Note: the PDK is modified. The flow below ran on IHP SG13G2 with a modified .lib file, in which the cells' delays, pin capacitances and power were randomly rescaled. The results are therefore not those of the original IHP SG13G2. The other PDK files (.lef, .gds, wire RC) are unchanged.

### config.mk
export PLATFORM = ihp-sg13g2
export DESIGN_NAME = fa_factorial_seq_flat
export DESIGN_NICKNAME = d
export VERILOG_FILES = /design/src/rtl/fa_factorial_seq_if.sv /design/src/rtl/fa_factorial_seq.sv /design/src/flat_wrapper.sv
export SDC_FILE = /design/constraint.sdc
export NUM_CORES = 1
export LEC_CHECK = 0
export BUFFER_PORTS_ARGS = -buffer_cell sg13g2_buf_2
export CAP_MARGIN = 20
export CELL_PAD_IN_SITES_DETAIL_PLACEMENT = 1
export CELL_PAD_IN_SITES_GLOBAL_PLACEMENT = 2
export CORE_UTILIZATION = 25
export CTS_BUF_LIST = sg13g2_buf_2 sg13g2_buf_4 sg13g2_buf_8
export DETAILED_ROUTE_END_ITERATION = 7
export LIB_FILES = /design/modified/sg13g2_stdcell_typ_1p20V_25C.lib
export PLACE_DENSITY_LB_ADDON = 0.2
export SLEW_MARGIN = 20
export SYNTH_ARGS = -nofsm -noshare
export SYNTH_HDL_FRONTEND = slang
export SYNTH_SLANG_ARGS = --single-unit
### constraint.sdc
create_clock -name clk -period 6.5 [get_ports clk]
set_input_delay 0.65 -clock clk [delete_from_list [all_inputs] [get_ports clk]]
set_output_delay 0.65 -clock clk [all_outputs]
set_load 0.02 [all_outputs]
### src/rtl/fa_factorial_seq_if.sv
// Signal bundle between the factorial sequencer, its controller and the external combinational ALU.
// The master side is the controller plus the ALU; the slave side is the sequencer.
interface fa_factorial_seq_if #(
  parameter int DATA_W = 32
);
  logic              start;
  logic [DATA_W-1:0] n;
  logic              busy;
  logic              done;
  logic [DATA_W-1:0] result;
  logic              overflow;
  logic [DATA_W-1:0] alu_a;
  logic [DATA_W-1:0] alu_b;
  logic [2:0]        alu_op;
  logic [DATA_W-1:0] alu_result;
  logic              alu_is_zero;

  modport master (
    output start, n, alu_result, alu_is_zero,
    input  busy, done, result, overflow, alu_a, alu_b, alu_op
  );

  modport slave (
    input  start, n, alu_result, alu_is_zero,
    output busy, done, result, overflow, alu_a, alu_b, alu_op
  );
endinterface

### src/rtl/fa_factorial_seq.sv
// Computes n! by sequencing SUB/MUL operations on an external combinational ALU,
// one operation per cycle, and reports result/done/overflow to the controller.
module fa_factorial_seq #(
  parameter int DATA_W    = 32,
  parameter int OVF_LIMIT = 12
) (
  input  logic               clk,
  input  logic               reset,
  fa_factorial_seq_if.slave  bus
);
  typedef enum logic [2:0] {IDLE, CHECK, MUL, DEC, DONE} state_t;

  localparam logic [2:0] OP_ADD = 3'b000;
  localparam logic [2:0] OP_SUB = 3'b001;
  localparam logic [2:0] OP_MUL = 3'b010;

  state_t            state_reg, state_next;
  logic [DATA_W-1:0] cnt_reg, cnt_next;
  logic [DATA_W-1:0] acc_reg, acc_next;
  logic [DATA_W-1:0] result_reg, result_next;
  logic              ovf_pend_reg, ovf_pend_next;
  logic              overflow_reg, overflow_next;
  logic [DATA_W-1:0] alu_a_c, alu_b_c;
  logic [2:0]        alu_op_c;

  always_ff @(posedge clk or posedge reset) begin
    if (reset) begin
      state_reg    <= IDLE;
      cnt_reg      <= '0;
      acc_reg      <= '0;
      result_reg   <= '0;
      ovf_pend_reg <= 1'b0;
      overflow_reg <= 1'b0;
    end else begin
      state_reg    <= state_next;
      cnt_reg      <= cnt_next;
      acc_reg      <= acc_next;
      result_reg   <= result_next;
      ovf_pend_reg <= ovf_pend_next;
      overflow_reg <= overflow_next;
    end
  end

  // ALU operands depend only on state and registers; alu_result is consumed at the cycle's end.
  always_comb begin
    state_next    = state_reg;
    cnt_next      = cnt_reg;
    acc_next      = acc_reg;
    result_next   = result_reg;
    ovf_pend_next = ovf_pend_reg;
    overflow_next = overflow_reg;
    alu_a_c       = '0;
    alu_b_c       = '0;
    alu_op_c      = OP_ADD;
    case (state_reg)
      IDLE: begin
        if (bus.start) begin
          cnt_next      = (bus.n == '0) ? DATA_W'(1) : bus.n;
          acc_next      = DATA_W'(1);
          ovf_pend_next = (bus.n > DATA_W'(OVF_LIMIT));
          state_next    = CHECK;
        end
      end
      CHECK: begin
        alu_a_c  = cnt_reg;
        alu_b_c  = DATA_W'(1);
        alu_op_c = OP_SUB;
        if (bus.alu_is_zero) begin
          result_next   = acc_reg;
          overflow_next = ovf_pend_reg;
          state_next    = DONE;
        end else begin
          state_next = MUL;
        end
      end
      MUL: begin
        alu_a_c    = acc_reg;
        alu_b_c    = cnt_reg;
        alu_op_c   = OP_MUL;
        acc_next   = bus.alu_result;
        state_next = DEC;
      end
      DEC: begin
        alu_a_c    = cnt_reg;
        alu_b_c    = DATA_W'(1);
        alu_op_c   = OP_SUB;
        cnt_next   = bus.alu_result;
        state_next = CHECK;
      end
      DONE: begin
        state_next = IDLE;
      end
      default: begin
        state_next = IDLE;
      end
    endcase
  end

  assign bus.alu_a    = alu_a_c;
  assign bus.alu_b    = alu_b_c;
  assign bus.alu_op   = alu_op_c;
  assign bus.busy     = (state_reg != IDLE);
  assign bus.done     = (state_reg == DONE);
  assign bus.result   = result_reg;
  assign bus.overflow = overflow_reg;
endmodule

### src/flat_wrapper.sv
// flat-port wrapper written by rule: the top's interface ports become plain ports
module fa_factorial_seq_flat 
#(
  parameter int DATA_W    = 32,
  parameter int OVF_LIMIT = 12
)
  (clk, reset, bus_start, bus_n, bus_alu_result, bus_alu_is_zero, bus_busy, bus_done, bus_result, bus_overflow, bus_alu_a, bus_alu_b, bus_alu_op);
  fa_factorial_seq_if #(.DATA_W(DATA_W)) bus_i ();
  input  logic clk;
  input  logic reset;
  input wire logic [$bits(bus_i.start)-1:0] bus_start;
  input wire logic [$bits(bus_i.n)-1:0] bus_n;
  input wire logic [$bits(bus_i.alu_result)-1:0] bus_alu_result;
  input wire logic [$bits(bus_i.alu_is_zero)-1:0] bus_alu_is_zero;
  output wire logic [$bits(bus_i.busy)-1:0] bus_busy;
  output wire logic [$bits(bus_i.done)-1:0] bus_done;
  output wire logic [$bits(bus_i.result)-1:0] bus_result;
  output wire logic [$bits(bus_i.overflow)-1:0] bus_overflow;
  output wire logic [$bits(bus_i.alu_a)-1:0] bus_alu_a;
  output wire logic [$bits(bus_i.alu_b)-1:0] bus_alu_b;
  output wire logic [$bits(bus_i.alu_op)-1:0] bus_alu_op;
  assign bus_i.start = bus_start;
  assign bus_i.n = bus_n;
  assign bus_i.alu_result = bus_alu_result;
  assign bus_i.alu_is_zero = bus_alu_is_zero;
  assign bus_busy = bus_i.busy;
  assign bus_done = bus_i.done;
  assign bus_result = bus_i.result;
  assign bus_overflow = bus_i.overflow;
  assign bus_alu_a = bus_i.alu_a;
  assign bus_alu_b = bus_i.alu_b;
  assign bus_alu_op = bus_i.alu_op;
  fa_factorial_seq #(.DATA_W(DATA_W), .OVF_LIMIT(OVF_LIMIT)) u_core (.clk(clk), .reset(reset), .bus(bus_i));
endmodule
### ihp-sg13g2_excerpts/config.mk
# Excerpt of ihp-sg13g2/config.mk
# A value set with ?= is a default, which the design's own settings replace.
export DONT_USE_CELLS += \
sg13g2_lgcp_1 \
sg13g2_sighold \
sg13g2_slgcp_1 \
sg13g2_dfrbp_2
export CORE_MARGIN ?= 17.5
export PLACE_DENSITY ?= 0.65
export MIN_ROUTING_LAYER    ?= Metal2
export MAX_ROUTING_LAYER    ?= Metal5
### ihp-sg13g2_excerpts/tech.lef
# Excerpt of ihp-sg13g2/lef/sg13g2_tech.lef
LAYER Metal1
  TYPE ROUTING ;
  DIRECTION HORIZONTAL ;
  PITCH 0.42 ;
  WIDTH 0.16 ;
END Metal1
LAYER Metal2
  TYPE ROUTING ;
  DIRECTION VERTICAL ;
  PITCH 0.48 ;
  WIDTH 0.20 ;
END Metal2
LAYER Metal3
  TYPE ROUTING ;
  DIRECTION HORIZONTAL ;
  PITCH 0.42 ;
  WIDTH 0.20 ;
END Metal3
LAYER Metal4
  TYPE ROUTING ;
  DIRECTION VERTICAL ;
  PITCH 0.48 ;
  WIDTH 0.20 ;
END Metal4
LAYER Metal5
  TYPE ROUTING ;
  DIRECTION HORIZONTAL ;
  PITCH 0.42 ;
  WIDTH 0.20 ;
END Metal5
# Excerpt of ihp-sg13g2/lef/sg13g2_stdcell.lef
SITE CoreSite
  CLASS CORE ;
  SIZE 0.48 BY 3.78 ;
END CoreSite
### ihp-sg13g2_excerpts/setRC.tcl
# Excerpt of ihp-sg13g2/setRC.tcl
# Resistance in kohm and capacitance in pF, per um of wire. Final timing uses extracted values instead.
set_layer_rc -layer Metal2 -resistance 2.53519E-03 -capacitance 1.69121E-04
set_layer_rc -layer Metal3 -resistance 1.54329E-03 -capacitance 1.82832E-04
set_layer_rc -layer Metal4 -resistance 6.31424E-04 -capacitance 1.66454E-04
set_layer_rc -layer Metal5 -resistance 6.84051E-04 -capacitance 8.57431E-05
set_wire_rc -signal -resistance 2.07259E-03 -capacitance 1.73072E-04
set_wire_rc -clock -resistance 2.48603E-03 -capacitance 1.44812E-04
### ihp-sg13g2_excerpts/modified/cells.lib
/* modified .lib: these are not the original PDK's values */
/* An excerpt, not the whole library; the values are the modified ones that the flow read. It holds,
   for a selection of cell families, the type with the most instances after synthesis of run 1. Some
   cells of the worst setup path after layout of run 1 are included. Delay tables are given for some
   arcs of that path, cut to the rows and columns near its slews and loads. Where several tables fit
   an arc's edges, the slowest sets its delay; tables that set no delay on this path are left out.
   Further tables are examples, with their first few index points only. Everything else is left out.
   */
/* /design/modified/sg13g2_stdcell_typ_1p20V_25C.lib (modified) */
library (sg13g2_stdcell_typ_1p20V_25C) {
  delay_model : table_lookup;
  capacitive_load_unit (1,pf);
  leakage_power_unit : "1pW";
  time_unit : "1ns";
  voltage_unit : "1V";
  nom_voltage : 1.2;
  power_lut_template (POWER_7x7ds1) {
    variable_1 : input_transition_time;
    variable_2 : total_output_net_capacitance;
  }
  lu_table_template (TIMING_DELAY_7x7ds1) {
    variable_1 : input_net_transition;
    variable_2 : total_output_net_capacitance;
  }
  power_lut_template (passive_POWER_7x1ds1) {
    variable_1 : input_transition_time;
  }
  cell (sg13g2_a22oi_1) {
    area : 10.8486;
    cell_leakage_power : 229.127;
    pin (Y) {
      direction : "output";
      function : "!((A1*A2)+(B1*B2))";
      timing () {
        related_pin : "B1";
        timing_sense : negative_unate;
        timing_type : combinational;
        when : "(A1 * !A2)";
        cell_fall (TIMING_DELAY_7x7ds1) {
          index_1 ("0.174, 0.3294");
          index_2 ("0.001, 0.0234, 0.039");
          values ( \
            "0.0750971, 0.187261, 0.250205", \
            "0.0948163, 0.235388, 0.306087" \
          );
        }
      }
    }
    pin (A1) {
      direction : "input";
      capacitance : 0.00425195;
    }
    pin (A2) {
      direction : "input";
      capacitance : 0.0042411;
    }
    pin (B1) {
      direction : "input";
      capacitance : 0.00416188;
    }
    pin (B2) {
      direction : "input";
      capacitance : 0.00413108;
    }
  }
  cell (sg13g2_and2_1) {
    area : 9.072;
    cell_leakage_power : 239.441;
    pin (X) {
      direction : "output";
      function : "(A*B)";
      timing () {
        related_pin : "B";
        timing_sense : positive_unate;
        timing_type : combinational;
        cell_rise (TIMING_DELAY_7x7ds1) {
          index_1 ("0.0186, 0.0966");
          index_2 ("0.0234, 0.039");
          values ( \
            "0.107574, 0.141139", \
            "0.131989, 0.165596" \
          );
        }
      }
      internal_power () {
        related_pin : "B";
        rise_power (POWER_7x7ds1) {
          index_1 ("0.0186, 0.0966");
          index_2 ("0.001, 0.0234, 0.039");
          values ( \
            "0.00921768, 0.00969244, 0.00969521", \
            "0.00892687, 0.00935186, 0.0094655" \
          );
        }
      }
    }
    pin (A) {
      direction : "input";
      capacitance : 0.00361044;
    }
    pin (B) {
      direction : "input";
      capacitance : 0.00360129;
    }
  }
  cell (sg13g2_buf_1) {
    area : 7.2576;
    pin (X) {
      direction : "output";
      function : "A";
      timing () {
        related_pin : "A";
        timing_sense : positive_unate;
        timing_type : combinational;
        cell_rise (TIMING_DELAY_7x7ds1) {
          index_1 ("0.0966, 0.174, 0.3294");
          index_2 ("0.0234, 0.039, 0.0648");
          values ( \
            "0.174597, 0.225664, 0.309687", \
            "0.199811, 0.250781, 0.334946", \
            "0.237164, 0.288038, 0.371822" \
          );
        }
      }
    }
    pin (A) {
      direction : "input";
      capacitance : 0.00305558;
    }
  }
  cell (sg13g2_buf_8) {
    area : 23.5872;
    cell_leakage_power : 1136.01;
    pin (X) {
      direction : "output";
      function : "A";
    }
    pin (A) {
      direction : "input";
      capacitance : 0.0115638;
    }
  }
  cell (sg13g2_dfrbpq_1) {
    area : 48.9888;
    cell_leakage_power : 612.619;
    pin (Q) {
      direction : "output";
      function : "IQ";
      timing () {
        related_pin : "CLK";
        timing_sense : non_unate;
        timing_type : rising_edge;
        cell_fall (TIMING_DELAY_7x7ds1) {
          index_1 ("0.0186, 0.0966");
          index_2 ("0.039, 0.0648, 0.108");
          values ( \
            "0.275416, 0.339971, 0.447992", \
            "0.318211, 0.382732, 0.490583" \
          );
        }
      }
    }
    pin (CLK) {
      direction : "input";
      capacitance : 0.00335131;
      internal_power () {
        rise_power (passive_POWER_7x1ds1) {
          index_1 ("0.0186, 0.0966");
          values ( \
            "0.0109363, 0.0105539" \
          );
        }
      }
    }
    pin (D) {
      direction : "input";
      capacitance : 0.00171774;
    }
    pin (RESET_B) {
      direction : "input";
      capacitance : 0.00615486;
    }
    ff (IQ,IQN) {
      clear : "RESET_B'";
      clocked_on : "CLK";
      next_state : "D";
    }
  }
  cell (sg13g2_inv_1) {
    area : 5.4432;
    cell_leakage_power : 119.706;
    pin (Y) {
      direction : "output";
      function : "!(A)";
      timing () {
        related_pin : "A";
        timing_sense : negative_unate;
        timing_type : combinational;
        cell_rise (TIMING_DELAY_7x7ds1) {
          index_1 ("0.0186, 0.0966, 0.174");
          index_2 ("0.001, 0.0234");
          values ( \
            "0.0215929, 0.0891417", \
            "0.0418251, 0.133748", \
            "0.0519323, 0.169082" \
          );
        }
      }
    }
    pin (A) {
      direction : "input";
      capacitance : 0.00358431;
    }
  }
  cell (sg13g2_mux2_1) {
    area : 18.144;
    cell_leakage_power : 436.02;
    pin (X) {
      direction : "output";
      function : "(!S*A0)+(S*A1)";
      timing () {
        related_pin : "A0";
        timing_sense : positive_unate;
        timing_type : combinational;
        cell_rise (TIMING_DELAY_7x7ds1) {
          index_1 ("0.0186, 0.0966, 0.174");
          index_2 ("0.001, 0.0234");
          values ( \
            "0.0676534, 0.128128", \
            "0.0980647, 0.158824", \
            "0.118759, 0.180283" \
          );
        }
      }
      internal_power () {
        related_pin : "S";
        rise_power (POWER_7x7ds1) {
          index_1 ("0.0186, 0.0966");
          index_2 ("0.001, 0.0234, 0.039");
          values ( \
            "0.0087137, 0.00907908, 0.00910548", \
            "0.00862601, 0.00897286, 0.00902892" \
          );
        }
      }
    }
    pin (A0) {
      direction : "input";
      capacitance : 0.00389277;
    }
    pin (A1) {
      direction : "input";
      capacitance : 0.00403845;
    }
    pin (S) {
      direction : "input";
      capacitance : 0.00707043;
    }
  }
  cell (sg13g2_nand2_1) {
    area : 7.2576;
    cell_leakage_power : 130.805;
    pin (Y) {
      direction : "output";
      function : "!(A*B)";
      timing () {
        related_pin : "A";
        timing_sense : negative_unate;
        timing_type : combinational;
        cell_rise (TIMING_DELAY_7x7ds1) {
          index_1 ("0.0186, 0.0966, 0.174");
          index_2 ("0.001, 0.0234, 0.039");
          values ( \
            "0.0281703, 0.107707, 0.161319", \
            "0.0541949, 0.160596, 0.216121", \
            "0.0671823, 0.202502, 0.264658" \
          );
        }
      }
    }
    pin (A) {
      direction : "input";
      capacitance : 0.00285707;
    }
    pin (B) {
      direction : "input";
      capacitance : 0.00294834;
    }
  }
  cell (sg13g2_nor2b_2) {
    area : 12.7008;
    pin (Y) {
      direction : "output";
      function : "!(A+!B_N)";
      timing () {
        related_pin : "A";
        timing_sense : negative_unate;
        timing_type : combinational;
        cell_rise (TIMING_DELAY_7x7ds1) {
          index_1 ("0.174, 0.3294");
          index_2 ("0.001, 0.0468");
          values ( \
            "0.0475115, 0.181583", \
            "0.0586366, 0.226121" \
          );
        }
      }
    }
    pin (A) {
      direction : "input";
      capacitance : 0.00731643;
    }
    pin (B_N) {
      direction : "input";
      capacitance : 0.00345781;
    }
  }
  cell (sg13g2_nor4_1) {
    area : 10.8864;
    cell_leakage_power : 146.65;
    pin (Y) {
      direction : "output";
      function : "!(A+B+C+D)";
    }
    pin (A) {
      direction : "input";
      capacitance : 0.00385291;
    }
    pin (B) {
      direction : "input";
      capacitance : 0.00387387;
    }
    pin (C) {
      direction : "input";
      capacitance : 0.00383431;
    }
    pin (D) {
      direction : "input";
      capacitance : 0.00365404;
    }
  }
  cell (sg13g2_o21ai_1) {
    area : 9.072;
    cell_leakage_power : 240.616;
    pin (Y) {
      direction : "output";
      function : "!((A1+A2)*B1)";
      timing () {
        related_pin : "A1";
        timing_sense : negative_unate;
        timing_type : combinational;
        cell_rise (TIMING_DELAY_7x7ds1) {
          index_1 ("0.0186, 0.0966");
          index_2 ("0.001, 0.0234");
          values ( \
            "0.0601573, 0.201264", \
            "0.0858135, 0.230429" \
          );
        }
      }
    }
    pin (A1) {
      direction : "input";
      capacitance : 0.00438302;
    }
    pin (A2) {
      direction : "input";
      capacitance : 0.00434278;
    }
    pin (B1) {
      direction : "input";
      capacitance : 0.00417252;
    }
  }
  cell (sg13g2_or2_1) {
    area : 9.072;
    cell_leakage_power : 155.108;
    pin (X) {
      direction : "output";
      function : "(A+B)";
      timing () {
        related_pin : "A";
        timing_sense : positive_unate;
        timing_type : combinational;
        cell_rise (TIMING_DELAY_7x7ds1) {
          index_1 ("0.0186, 0.0966, 0.174");
          index_2 ("0.001, 0.0234");
          values ( \
            "0.0479117, 0.10399", \
            "0.0795008, 0.136024", \
            "0.0998725, 0.157134" \
          );
        }
      }
    }
    pin (A) {
      direction : "input";
      capacitance : 0.00227125;
    }
    pin (B) {
      direction : "input";
      capacitance : 0.00211335;
    }
  }
  cell (sg13g2_tielo) {
    area : 7.2576;
    cell_leakage_power : 68.8391;
    pin (L_LO) {
      direction : "output";
      function : "0";
    }
  }
}
Results with the modified .lib:
Cells and area after synthesis of run 1, for the excerpt's cell types.
Cells by type: dfrbpq_1 (number 101, total area 4947.9 um^2); mux2_1 (number 96, total area 1741.8 um^2); and2_1 (number 67, total area 607.8 um^2); inv_1 (number 38, total area 206.8 um^2); a22oi_1 (number 34, total area 368.9 um^2); buf_8 (number 12, total area 283.0 um^2); nor4_1 (number 8, total area 87.1 um^2); buf_1 (number 4, total area 29.0 um^2); o21ai_1 (number 2, total area 18.1 um^2); nand2_1 (number 2, total area 14.5 um^2); nor2b_2 (number 1, total area 12.7 um^2); or2_1 (number 1, total area 9.1 um^2); tielo (number 1, total area 7.3 um^2); other types (17) (number 66, total area 903.6 um^2); total (number 433, total area 9237.6 um^2).

Worst setup path after layout of run 1, arc by arc. Loads are pin plus wire capacitance. Wire resistance can move a delay away from a plain table lookup.

Path kind: register to output. Clock arrival at the launching flip-flop: 0.3101 ns.

Arcs: dfrbpq_1 (pins CLK to Q, transitions rise to fall, wire delay to the input 0.0000 ns, input transition 0.0437 ns, output load 0.0538 pF, cell delay 0.3256 ns, arrival at the output 0.6357 ns); nor2b_2 (pins A to Y, transitions fall to rise, wire delay to the input 0.0006 ns, input transition 0.1912 ns, output load 0.0187 pF, cell delay 0.1018 ns, arrival at the output 0.7382 ns); and2_1 (pins B to X, transitions rise to rise, wire delay to the input 0.0002 ns, input transition 0.0889 ns, output load 0.0333 pF, cell delay 0.1506 ns, arrival at the output 0.8890 ns); buf_1 (pins A to X, transitions rise to rise, wire delay to the input 0.0005 ns, input transition 0.1098 ns, output load 0.0558 pF, cell delay 0.2828 ns, arrival at the output 1.1723 ns); buf_1 (pins A to X, transitions rise to rise, wire delay to the input 0.0023 ns, input transition 0.2709 ns, output load 0.0297 pF, cell delay 0.2434 ns, arrival at the output 1.4180 ns); buf_1 (pins A to X, transitions rise to rise, wire delay to the input 0.0003 ns, input transition 0.1497 ns, output load 0.0388 pF, cell delay 0.2422 ns, arrival at the output 1.6604 ns); a22oi_1 (pins B1 to Y, transitions rise to fall, wire delay to the input 0.0005 ns, input transition 0.1916 ns, output load 0.0057 pF, cell delay 0.1016 ns, arrival at the output 1.7624 ns); inv_1 (pins A to Y, transitions fall to rise, wire delay to the input 0.0001 ns, input transition 0.0814 ns, output load 0.0042 pF, cell delay 0.0502 ns, arrival at the output 1.8126 ns); buf_2 (pins A to X, transitions rise to rise, wire delay to the input 0.0000 ns, input transition 0.0385 ns, output load 0.0239 pF, cell delay 0.1178 ns, arrival at the output 1.9305 ns).

Data arrival time: 1.9309 ns. Data required time: 5.8500 ns. Slack: 3.9191 ns.

Results with the modified .lib:
==> results of run 1 <==
final timing paths:
path,start,endpoint,slack [ps],cells past startpoint
max in group asynchronous,reset,u_core.bus.result[2],4480,6
worst max register to register,u_core.state_reg[0],u_core.bus.result[25],4400,5
worst max-delay path,u_core.state_reg[2],bus_alu_a[4],3920,8
worst min register to register,u_core.bus.result[15],u_core.bus.result[15],340,1
worst min-delay path,u_core.bus.result[15],u_core.bus.result[15],340,1
min in group asynchronous,reset,u_core.cnt_reg[15],770,2
per-stage QoR:
stage | setup WS [ps] | utilization | std cells | total power, uW | area (um^2)
after global routing | 3690 | 0.304 | 648 | 2750 | 11000
final | 3920 | 0.304 | 648 | 2600 | 11000
after global placement | 4070 | 0.290 | 620 | 2280 | 10500
after floorplan | 3370 | - | 433 | 2000 | 9240
after CTS | 3840 | 0.304 | 648 | 2640 | 11000
after detailed placement | 4040 | 0.290 | 620 | 2280 | 10500
metal layers:
layer	wire, um	up-vias
Metal4	55	0
Metal3	12300	10
Metal2	11700	1741
Metal1	-	1987
Metal5	0	-
worst max-delay path, cell delays in order (launching register included):
cell,delay [ps]
sg13g2_dfrbpq_1,330
sg13g2_nor2b_2,100
sg13g2_and2_1,150
sg13g2_buf_1,280
sg13g2_buf_1,240
sg13g2_buf_1,240
sg13g2_a22oi_1,100
sg13g2_inv_1,50
sg13g2_buf_2,120
placed cells by master (no fill, tap or decap):
cell / n
sg13g2_a21o_1: 31
sg13g2_a21oi_1: 3
sg13g2_a22oi_1: 34
sg13g2_and2_1: 67
sg13g2_and3_1: 1
sg13g2_and4_1: 1
sg13g2_buf_1: 51
sg13g2_buf_2: 179
sg13g2_buf_8: 17
sg13g2_dfrbpq_1: 101
sg13g2_inv_1: 38
sg13g2_inv_2: 1
sg13g2_mux2_1: 96
sg13g2_nand2_1: 2
sg13g2_nand2_2: 1
sg13g2_nand2b_2: 1
sg13g2_nand3_1: 1
sg13g2_nand3b_1: 1
sg13g2_nand4_1: 1
sg13g2_nor2_1: 3
sg13g2_nor2_2: 2
sg13g2_nor2b_2: 1
sg13g2_nor3_1: 2
sg13g2_nor3_2: 1
sg13g2_nor4_1: 8
sg13g2_o21ai_1: 2
sg13g2_or2_1: 1
sg13g2_tielo: 1
area by class of cell:
type	count	area (um^2)
fillers	2573	25200
flip-flops and latches	101	4950
multi-input cells	260	3450
repair buffers	219	1890
clock buffers	28	501
inverters	39	214
tie cells	1	7.26
cell usage after synthesis:
| cell type | count |
|---|---|
| sg13g2_dfrbpq_1 | 101 |
| sg13g2_nand3b_1 | 1 |
| sg13g2_buf_4 | 4 |
| sg13g2_nor3_2 | 1 |
| sg13g2_nand4_1 | 1 |
| sg13g2_nor2_1 | 3 |
| sg13g2_buf_1 | 4 |
| sg13g2_buf_2 | 8 |
| sg13g2_nand2b_2 | 1 |
| sg13g2_a21oi_1 | 3 |
| sg13g2_inv_2 | 1 |
| sg13g2_o21ai_1 | 2 |
| sg13g2_nor2_2 | 2 |
| sg13g2_and3_1 | 1 |
| sg13g2_and2_1 | 67 |
| sg13g2_nand3_1 | 1 |
| sg13g2_nor3_1 | 2 |
| sg13g2_nor2b_2 | 1 |
| sg13g2_inv_1 | 38 |
| sg13g2_nand2_2 | 1 |
| sg13g2_a21o_1 | 31 |
| sg13g2_buf_8 | 12 |
| sg13g2_and4_1 | 1 |
| sg13g2_tielo | 1 |
| sg13g2_a22oi_1 | 34 |
| sg13g2_nor4_1 | 8 |
| sg13g2_nand2_1 | 2 |
| sg13g2_buf_16 | 4 |
| sg13g2_or2_1 | 1 |
| sg13g2_mux2_1 | 96 |
cell families (layout without fill, tap and decap cells):
family / Yosys count / count (layout) / synth area share
simple gates: 94 / 94 / 0.0968
flops: 101 / 101 / 0.536
other cells: 1 / 1 / 0.000786
buf+inv: 71 / 286 / 0.0907
compound gates: 70 / 70 / 0.0875
mux: 96 / 96 / 0.189
power by group through the flow:
stage               sequential (uW)  clock (uW)  combinational (uW)
floorplan                      1360           0                 646
global placement               1360           0                 916
detailed placement             1360           0                 922
CTS                            1350         369                 924
global route                   1370         391                 988
finish                         1340         362                 897
==> reports/metrics.yaml, run 1 <==
sta:
  max_freq_mhz: 387
  setup-violations-final: 0
  finalCriticalPeriod_ps: 2580
  fin_hold_ws_ps: 344
  fin_crit_sh: 0.397
  rsz0062_at_grt: "no"
  actual_slew_at_the_worst_max_slew_pin_ps: 567
  timing.setup.tns_ps: 0
  final-max-slew-violation-count: 0
  fanout_violations: 1
  final_hold_vio_count: 0
  slew_headroom: 0.774
  worst_clock_skew_ps: 4.77
critical_path:
  path_class: "reg2out"
  timing.critical_path.to_type: "primary output"
  timing.critical_path.required_ps: 5850
  critPathLaunchType: "flop"
  maximum_fanout_count_along_the_critical_path: 8
  cp_data_arrival_time_ps: 1930
logic_synthesis:
  ys.warnings.count: 1
  synth_unique_cells: 30
  synthTopCellsByArea: "sg13g2_dfrbpq_1 54%, sg13g2_mux2_1 19%, sg13g2_and2_1 6.6%"
  synth_sequential_area_ratio: 0.536
  cell_taking_the_most_area_after_synthesis: "sg13g2_dfrbpq_1"
  yosys_register_bits: 101
  mappedNetlistArea_um2: 9240
  synth_area_per_cell_um2: 21.3
  synth.net_count: 501
  yosysTopAreaCellShare: 0.536
  post_synth_inst_count: 433
clock_network:
  total_clock_buffers_created_by_cts: 17
  post_cts_resize_count: 0
  numClockSinks: 101
  max_clock_buf_depth: 2
  clock_input_transition_at_the_sequential_cells_of_the_worst_setup_and_hold_paths_ps: 40
  worst_skew_pair_later_pin_latency_ps: 310
  holdBufCountCts: 0
  cts_htree_levels: 4
  clock_tree.root_cell: "sg13g2_buf_8"
  cts_setup_buffers: 0
  tritoncts_clock_tree: "done"
power_and_ir_drop:
  clkPwrFrac: 0.139
  worst_ir_drop_vdd_uv: 1810
  p_switching_uw: 859
  p_comb_frac: 0.345
  p_int_uw: 1740
  leakagePower_uw: 1.94
  power.density_cell_area_nw_per_um2: 236
  share_seq_of_total_power: 0.516
  power.share.switching: 0.330
global_routing:
  metal2_usage: 0.134
  first_global_vias: 4468
  grt_antenna_before_repair: 0
  global_route.peak_usage_layer: "Metal2"
  global_route.usage.metal4: 0
  grt.total_usage: 0.0620
  groute.layer.metal3.usage: 0.115
  grt_pass1_wl_um: 35000
  grt_max_degree: 17
  grt_overflow: 0
drt:
  via_count: 3738
  wl_um: 24000
  vias_per_cell: 5.77
  drt.antenna.violating_nets: 0
  post_drt_wl_per_cell_um: 37.1
  drt_pass1_iterations: 4
  dr_iter_0_viols: 104
  post-route-drc-count: 0
die:
  die-width_um: 227
  dieHeight_um: 227
  tapcell.inserted: 0
  initial_core_utilization: 0.255
  area_of_the_die_um2: 51600
  placementRows: 50
  io-pin-count: 170
  floorplan.core_area_um2: 36200
outcome:
  violated_checks: "max-fanout violations"
  run_status: "complete, but fails checks"
worst_hold_path:
  timing.hold.worst.class: "reg2reg"
placed_design:
  gp_congestion: 0.540
  hpwl_after_detailed_placement_um: 20100
  port-buffer-count: 168
cells_and_area:
  area_growth_syn_to_layout_pct: 19.2
  antenna_cells_inserted: 0
  drive_gt1_frac: 0.313
  fin_nets: 707
run:
  drv_cap: 0
(Power assumes the default switching activity.)
==> run 2: changes to the inputs <==
--- a/config.mk
+++ b/config.mk
@@ -5,6 +5,7 @@
 export SDC_FILE = /design/constraint.sdc
 export NUM_CORES = 1
 export LEC_CHECK = 0
+export ABC_AREA = 1
 export BUFFER_PORTS_ARGS = -buffer_cell sg13g2_buf_2
 export CAP_MARGIN = 20
 export CELL_PAD_IN_SITES_DETAIL_PLACEMENT = 1
==> constraint.sdc (replaced) <==
create_clock -name clk -period 2.5 [get_ports clk]
set_input_delay 0.25 -clock clk [delete_from_list [all_inputs] [get_ports clk]]
set_output_delay 0.25 -clock clk [all_outputs]
set_load 0.02 [all_outputs]
Results with the modified .lib:
==> run 2 against run 1 <==
Against the previous run: the run still ends with max-fanout violations unresolved; final cell count up 21%; power rose to 2.6 times the previous value; via count up 16%; die area up 3.9%; critical path type unchanged; clock-buffer cell count unchanged; wire length up 8.3%; worst hold slack worse by 240 ps; critical path depth up 1.
==> reports/metrics.yaml, run 2 <==
worst_hold_path:
  timing.hold.worst.class: "in2reg"  # was reg2reg
logic_synthesis:
  synth.most_common_cell: "sg13g2_dfrbpq_1"  # unchanged
  synth_unique_cells: 27  # was 30
  ys_top_cells_by_count: "101 x sg13g2_dfrbpq_1, 76 x sg13g2_inv_1, 52 x sg13g2_nor2_1, 44 x sg13g2_nand2_1, 35 x sg13g2_o21ai_1"  # was 101 x sg13g2_dfrbpq_1, 96 x sg13g2_mux2_1, 67 x sg13g2_and2_1, 38 x sg13g2_inv_1, 34 x sg13g2_a22oi_1
  yosysTopAreaCellShare: 0.512  # was 0.536
  yosys_most_used_dff: "sg13g2_dfrbpq_1"  # unchanged
  ys.warnings.count: 1  # unchanged
  cell_taking_the_most_area_after_synthesis: "sg13g2_dfrbpq_1"  # unchanged
  yosys_register_bits: 101  # unchanged
  mappedNetlistArea_um2: 9660  # was 9240 um^2
  synthTopCellsByArea: "sg13g2_dfrbpq_1 51%, sg13g2_mux2_1 5.8%, sg13g2_nor3_2 4.6%"  # was sg13g2_dfrbpq_1 54%, sg13g2_mux2_1 19%, sg13g2_and2_1 6.6%
  synth_sequential_area_ratio: 0.512  # was 0.536
  synth.net_count: 620  # was 501
  post_synth_inst_count: 552  # was 433
  synth_area_per_cell_um2: 17.5  # was 21.3 um^2
critical_path:
  critical_path_cell_with_the_highest_stage_delay: "sg13g2_dfrbpq_1"  # unchanged
  cp_data_arrival_time_ps: 1810  # was 1930 ps
  path_class: "reg2out"  # unchanged
  regToRegStartpoint: "u_core.state_reg[2]"  # was u_core.state_reg[0]
  worstSetupPathDepth: 9  # was 8
  maximum_fanout_count_along_the_critical_path: 8  # unchanged
  endpoint: "bus_alu_a[23]"  # was bus_alu_a[4]
  worst_path_dominant_cell_family: "buffers and inverters"  # unchanged
  timing.reg2reg.worst_path_depth: 9  # was 5
  critPathLaunchType: "flop"  # unchanged
  r2r_end: "u_core.cnt_reg[15]"  # was u_core.bus.result[25]
  timing.critical_path.to_type: "primary output"  # unchanged
  timing.reg2reg.setup_slack_ps: 890  # was 4400 ps
  timing.critical_path.buf_inv: 5  # unchanged
  crit_chain: "inv_2 -> nand2_2 -> nor2_2 -> buf_1 -> buf_2 -> buf_1 -> nand2_1 -> o21ai_1 -> buf_2"  # was nor2b_2 -> and2_1 -> buf_1 -> buf_1 -> buf_1 -> a22oi_1 -> inv_1 -> buf_2
  timing.critical_path.required_ps: 2250  # was 5850 ps
  worst_path_largest_cell_delay_ps: 230  # was 330 ps
  worst_setup_path_startpoint: "u_core.state_reg[2]"  # unchanged
power_and_ir_drop:
  power.density_cell_area_nw_per_um2: 590  # was 236 nW/um^2
  worst_ir_drop_vdd_uv: 5590  # was 1810 uV
  leakagePower_uw: 2.01  # was 1.94 uW
die:
  area_of_the_die_um2: 53600  # was 51,600 um^2
  initial_core_utilization: 0.255  # about the same
  io-pin-count: 170  # unchanged
  die-width_um: 232  # was 227 um
  dieHeight_um: 232  # was 227 um
  tapcell.inserted: 0  # unchanged
  placementRows: 51  # was 50
  floorplan.core_area_um2: 37800  # was 36,200 um^2
drt:
  drt.antenna.violating_nets: 0  # unchanged
  post-route-drc-count: 0  # unchanged
  wl_metal2_um: 13300  # was 11,700 um
  routed_metal4_length_um: 3  # was 55 um
  metal3_layer_wire_length_in_the_routed_design_um: 12700  # was 12,300 um
  drt_pass1_iterations: 4  # unchanged
  via_count: 4322  # was 3,738
  post_drt_wl_per_cell_um: 33.1  # was 37.1 um
  vias_per_cell: 5.51  # was 5.77
  wl_um: 26000  # was 24,000 um
  dr_iter_0_viols: 156  # was 104
placed_design:
  post-place-ws_ps: 788  # was 4040 ps
  post_dp_cell_area_um2: 10900  # was 10,500 um^2
  port-buffer-count: 168  # unchanged
  hpwl_after_detailed_placement_um: 21600  # was 20,100 um
  gp_congestion: 0.563  # was 0.540
  place.detailed.instances: 757  # was 620
sta:
  rsz0062_at_grt: "no"  # unchanged
  fin_crit_sh: 0.825
  slew_headroom: 0.842  # was 0.774
  timing.setup.tns_ps: 0  # unchanged
  final_hold_vio_count: 0  # unchanged
  finalCriticalPeriod_ps: 2060
  postLayoutSetupSlackWorst_ps: 437  # was 3920 ps
  max_freq_mhz: 485
  setup-violations-final: 0  # unchanged
  worst_clock_skew_ps: 7.29  # was 4.77 ps
  actual_slew_at_the_worst_max_slew_pin_ps: 397  # was 567 ps
  fanout_violations: 1  # unchanged
  final-max-slew-violation-count: 0  # unchanged
cells_and_area:
  fin_nets: 844  # was 707
  area_growth_syn_to_layout_pct: 18.2  # was 19.2%
  final-seq-area_um2: 4950  # unchanged
  final_cell_mix: "181 x sg13g2_buf_2, 101 x sg13g2_dfrbpq_1, 75 x sg13g2_inv_1, 69 x sg13g2_buf_1, 52 x sg13g2_nor2_1"  # was 179 x sg13g2_buf_2, 101 x sg13g2_dfrbpq_1, 96 x sg13g2_mux2_1, 67 x sg13g2_and2_1, 51 x sg13g2_buf_1
  most_common_cell_after_layout_fill_and_taps_aside: "sg13g2_buf_2"  # unchanged
  antenna_cells_inserted: 0  # unchanged
  final_area_um2: 11400  # was 11,000 um^2
  final_standard_cell_count_with_taps_included_and_fillers_excluded: 785  # was 648
  filler_cell_count: 2787  # was 2,573
  multiInputGateArea_um2: 3470  # was 3450 um^2
  drive_gt1_frac: 0.311  # was 0.313
clock_network:
  worst_skew_pair_later_pin_latency_ps: 320  # was 310 ps
  clock_input_transition_at_the_sequential_cells_of_the_worst_setup_and_hold_paths_ps: 40  # about the same
  post_cts_resize_count: 0  # unchanged
  total_clock_buffers_created_by_cts: 17  # unchanged
  max_clock_buf_depth: 2  # unchanged
  tritoncts_clock_tree: "done"  # unchanged
  numClockSinks: 101  # unchanged
  cts_htree_levels: 4  # unchanged
  holdBufCountCts: 0  # unchanged
  clock_tree.root_cell: "sg13g2_buf_8"  # unchanged
  cts_setup_buffers: 0  # unchanged
global_routing:
  grt_antenna_before_repair: 0  # unchanged
  grt.total_usage: 0.0646  # was 0.0620
  grt_max_degree: 17  # unchanged
  grt_overflow: 0  # unchanged
  first_global_vias: 5010  # was 4,468
  grt_pass1_wl_um: 38300  # was 35,000 um
run:
  drv_cap: 0  # unchanged
outcome:
  violated_checks: "max-fanout violations"  # unchanged
  run_status: "complete, but fails checks"  # unchanged
-- run 2: cell types whose count changed after synthesis, moves of 31 or more --
cell	delta
sg13g2_a21o_1	-31
sg13g2_mux2_1	-65
sg13g2_inv_1	+38
sg13g2_and2_1	-38
sg13g2_nand2_1	+42
sg13g2_nor2_1	+49
sg13g2_o21ai_1	+33
sg13g2_nor2b_1	+32
-- run 2: cell families (layout without fill, tap and decap cells) --
kind of cell,after synthesis,in the layout,synth area share
and+or+nand+nor,203,203,0.196
buffers and inverters,113,346,0.128
AOI/OAI and AO/OA,103,103,0.106
DFF,101,101,0.512
muxes,31,31,0.0582
other,1,1,0.000751
-- run 2: layout make-up --
| cell class | instances | area share |
|---|---|---|
| Multi-Input combinational cell | 337 | 0.304 |
| Inverter | 78 | 0.0380 |
| Timing Repair Buffer | 240 | 0.180 |
| Sequential cell | 101 | 0.433 |
| Clock buffer | 28 | 0.0438 |
| Tie cell | 1 | 0.000635 |
-- run 2: worst reg2reg max path: stages, from the launching register on --
cell and delay (ps):
sg13g2_dfrbpq_1 230, sg13g2_inv_2 60, sg13g2_nand2_2 100, sg13g2_nor2_2 150, sg13g2_buf_1 210, sg13g2_buf_1 260, sg13g2_buf_1 240, sg13g2_and2_1 110
sg13g2_nor3_2 30, sg13g2_a21oi_1 70
-- run 2: power by group --
part	switching, uW	internal (uW)	total [uW]
clock	501	454	956
combinational	1710	738	2450
sequential	266	3070	3330
total	2470	4260	6740
-- run 2: worst min-delay path by stage --
stage                          from                    to  slack [ps]  cells after the start
3_5_place_dp   u_core.bus.result[0]  u_core.bus.result[0]         330                      2
3_3_place_gp   u_core.bus.result[0]  u_core.bus.result[0]         330                      2
4_1_cts             bus_alu_is_zero   u_core.state_reg[1]          80                      2
5_1_grt             bus_alu_is_zero   u_core.state_reg[1]          80                      2
6_report            bus_alu_is_zero   u_core.state_reg[1]         100                      2
2_1_floorplan   u_core.ovf_pend_reg   u_core.bus.overflow         310                      2
-- run 2: routing by layer --
| metal | vias up | GRT usage | share of wire |
|---|---|---|---|
| Metal1 | 2318 | - | - |
| Metal2 | 2000 | 0.148 | 0.51 |
| Metal3 | 4 | 0.113 | 0.49 |
| Metal4 | 0 | 0 | 0.00012 |
| Metal5 | - | 0 | 0 |
-- run 2: metrics by stage --
stage                      util  power, uW  hold slack, ps
final                     0.302       6740             101
after floorplan               -       5170             308
after CTS                 0.302       6850            79.7
after global routing      0.302       7170            84.5
after detailed placement  0.289       5890             325
after global placement    0.289       5850             327
==> run 3: changes to the inputs <==
--- a/config.mk
+++ b/config.mk
@@ -5,7 +5,7 @@
 export SDC_FILE = /design/constraint.sdc
 export NUM_CORES = 1
 export LEC_CHECK = 0
-export ABC_AREA = 1
+export ABC_AREA = 0
 export BUFFER_PORTS_ARGS = -buffer_cell sg13g2_buf_2
 export CAP_MARGIN = 20
 export CELL_PAD_IN_SITES_DETAIL_PLACEMENT = 1
==> constraint.sdc (replaced) <==
create_clock -name clk -period 2.1 [get_ports clk]
set_input_delay 0.21 -clock clk [delete_from_list [all_inputs] [get_ports clk]]
set_output_delay 0.21 -clock clk [all_outputs]
set_load 0.02 [all_outputs]
Results with the modified .lib:
==> run 3 against run 2 <==
Against the previous run: the flow still finishes with violations (max-fanout violations); global-route usage barely moved; die area fell by 3.7%; sequential power rose by 25%; via count fell by 11%; final cell count fell by 16%; worst hold slack improved by 1.6 ps; sequential cell count did not move; critical path type unchanged; highest routed layer unchanged.
==> reports/metrics.yaml, run 3 (synthesis gave the netlist of run 1 again) <==
cells_and_area:
  drive_gt1_frac: 0.328  # was 0.311
  fin_nets: 720  # was 844
  most_common_cell_after_layout_fill_and_taps_aside: "sg13g2_buf_2"  # unchanged
  final_cell_mix: "188 x sg13g2_buf_2, 101 x sg13g2_dfrbpq_1, 96 x sg13g2_mux2_1, 67 x sg13g2_and2_1, 51 x sg13g2_buf_1"  # was 181 x sg13g2_buf_2, 101 x sg13g2_dfrbpq_1, 75 x sg13g2_inv_1, 69 x sg13g2_buf_1, 52 x sg13g2_nor2_1
  antenna_cells_inserted: 0  # unchanged
  area_growth_syn_to_layout_pct: 20.7  # was 18.2%
die:
  floorplan.core_area_um2: 36200  # was 37,800 um^2
  dieHeight_um: 227  # was 232 um
  area_of_the_die_um2: 51600  # was 53,600 um^2
  io-pin-count: 170  # unchanged
  placementRows: 50  # was 51
  initial_core_utilization: 0.255  # about the same
  tapcell.inserted: 0  # unchanged
  die-width_um: 227  # was 232 um
run:
  drv_cap: 0  # unchanged
global_routing:
  grt_max_degree: 17  # unchanged
  grt_overflow: 0  # unchanged
  grt_pass1_wl_um: 36500  # was 38,300 um
  global_route.usage.metal4: 0  # unchanged
  grt_antenna_before_repair: 0  # unchanged
  global_route.peak_usage_layer: "Metal2"  # unchanged
  groute.layer.metal3.usage: 0.116  # was 0.113
  first_global_vias: 4629  # was 5,010
  metal2_usage: 0.145  # was 0.148
  grt.total_usage: 0.0647  # was 0.0646
clock_network:
  max_clock_buf_depth: 2  # unchanged
  tritoncts_clock_tree: "done"  # unchanged
  worst_skew_pair_later_pin_latency_ps: 320  # about the same
  clock_input_transition_at_the_sequential_cells_of_the_worst_setup_and_hold_paths_ps: 40  # about the same
  numClockSinks: 101  # unchanged
  post_cts_resize_count: 0  # unchanged
  total_clock_buffers_created_by_cts: 17  # unchanged
  cts_htree_levels: 4  # unchanged
  cts_setup_buffers: 0  # unchanged
  clock_tree.root_cell: "sg13g2_buf_8"  # unchanged
  holdBufCountCts: 0  # unchanged
sta:
  postLayoutSetupSlackWorst_ps: 181  # was 437 ps
  timing.setup.tns_ps: 0  # unchanged
  max_freq_mhz: 521
  actual_slew_at_the_worst_max_slew_pin_ps: 402  # was 397 ps
  fanout_violations: 1  # unchanged
  final-max-slew-violation-count: 0  # unchanged
  fin_crit_sh: 0.914
  setup-violations-final: 0  # unchanged
  rsz0062_at_grt: "no"  # unchanged
  worst_clock_skew_ps: 3.51  # was 7.29 ps
  final_hold_vio_count: 0  # unchanged
  slew_headroom: 0.840  # was 0.842
  finalCriticalPeriod_ps: 1920
critical_path:
  critPathLaunchType: "flop"  # unchanged
  regToRegStartpoint: "u_core.state_reg[1]"  # was u_core.state_reg[2]
  maximum_fanout_count_along_the_critical_path: 8  # unchanged
  path_class: "reg2out"  # unchanged
  timing.critical_path.to_type: "primary output"  # unchanged
  r2r_end: "u_core.cnt_reg[27]"  # was u_core.cnt_reg[15]
  timing.reg2reg.worst_path_depth: 6  # was 9
  cp_data_arrival_time_ps: 1710  # was 1810 ps
  timing.reg2reg.setup_slack_ps: 450  # was 890 ps
  timing.critical_path.required_ps: 1890  # was 2250 ps
power_and_ir_drop:
  power.density_cell_area_nw_per_um2: 729  # was 590 nW/um^2
  worst_ir_drop_vdd_uv: 9600  # was 5590 uV
  leakagePower_uw: 1.93  # was 2.01 uW
drt:
  wl_um: 25000  # was 26,000 um
  dr_iter_0_viols: 112  # was 156
  drt.antenna.violating_nets: 0  # unchanged
  post_drt_wl_per_cell_um: 37.8  # was 33.1 um
  post-route-drc-count: 0  # unchanged
  vias_per_cell: 5.82  # was 5.51
  drt_pass1_iterations: 4  # unchanged
  via_count: 3844  # was 4,322
placed_design:
  post-place-ws_ps: 420  # was 788 ps
  port-buffer-count: 168  # unchanged
  gp_congestion: 0.534  # was 0.563
  hpwl_after_detailed_placement_um: 20300  # was 21,600 um
worst_hold_path:
  timing.hold.worst.class: "in2reg"  # unchanged
  hold_depth: 4  # was 2
  min_to: "u_core.state_reg[1]"  # unchanged
  hp-start: "bus_alu_is_zero"  # unchanged
outcome:
  run_status: "complete, but fails checks"  # unchanged
  violated_checks: "max-fanout violations"  # unchanged
==> run 3: report_power, final <==
part           total, uW  switching [uW]  internal, uW
combinational       2840            1650          1190
sequential          4150             458          3690
clock               1140             596           540
total               8130            2710          5420
==> run 3: metal layers <==
metal | share of wire | routed length, um | vias up
Metal1 | - | - | 2020
Metal2 | 0.50 | 12500 | 1804
Metal3 | 0.50 | 12400 | 20
Metal4 | 0.0045 | 112 | 0
Metal5 | 0 | 0 | -
==> run 3: metrics by stage <==
stage	power [uW]	util	hold slack, ps	std cells	cell area (um^2)
global placement	7090	0.294	330	633	10700
global route	8600	0.308	89.4	661	11200
CTS	8260	0.308	81.8	661	11200
floorplan	6190	-	320	433	9240
detailed placement	7110	0.294	332	633	10700
finish	8130	0.308	103	661	11200
==> run 3: how the worst max path moves through the flow <==
| stage | startpoint | end | slack [ps] | cells past startpoint |
|---|---|---|---|---|
| after floorplan | reset | u_core.acc_reg[0] | 500 | 1 |
| after global placement | u_core.state_reg[1] | u_core.cnt_reg[26] | 500 | 6 |
| after detailed placement | u_core.state_reg[0] | u_core.bus.overflow | 420 | 5 |
| after CTS | u_core.state_reg[2] | bus_alu_a[27] | 150 | 7 |
| after global routing | u_core.state_reg[2] | bus_alu_a[27] | 8 | 7 |
| final | u_core.state_reg[2] | bus_alu_a[27] | 180 | 7 |
==> run 3: worst max-delay path: stages, from the launching register on <==
cell	delay [ps]
sg13g2_dfrbpq_1	320
sg13g2_nor2b_2	100
sg13g2_and2_1	190
sg13g2_buf_1	250
sg13g2_buf_1	240
sg13g2_a22oi_1	100
sg13g2_inv_1	50
sg13g2_buf_2	120
==> run 3: final cells by class <==
class                      instances  area [um^2]
fill                            2571        25000
sequential                       101         4950
multi-input combinational        260         3450
timing repair buffer             232         2030
clock buffer                      28          501
inverter                          39          216
tie                                1         7.26
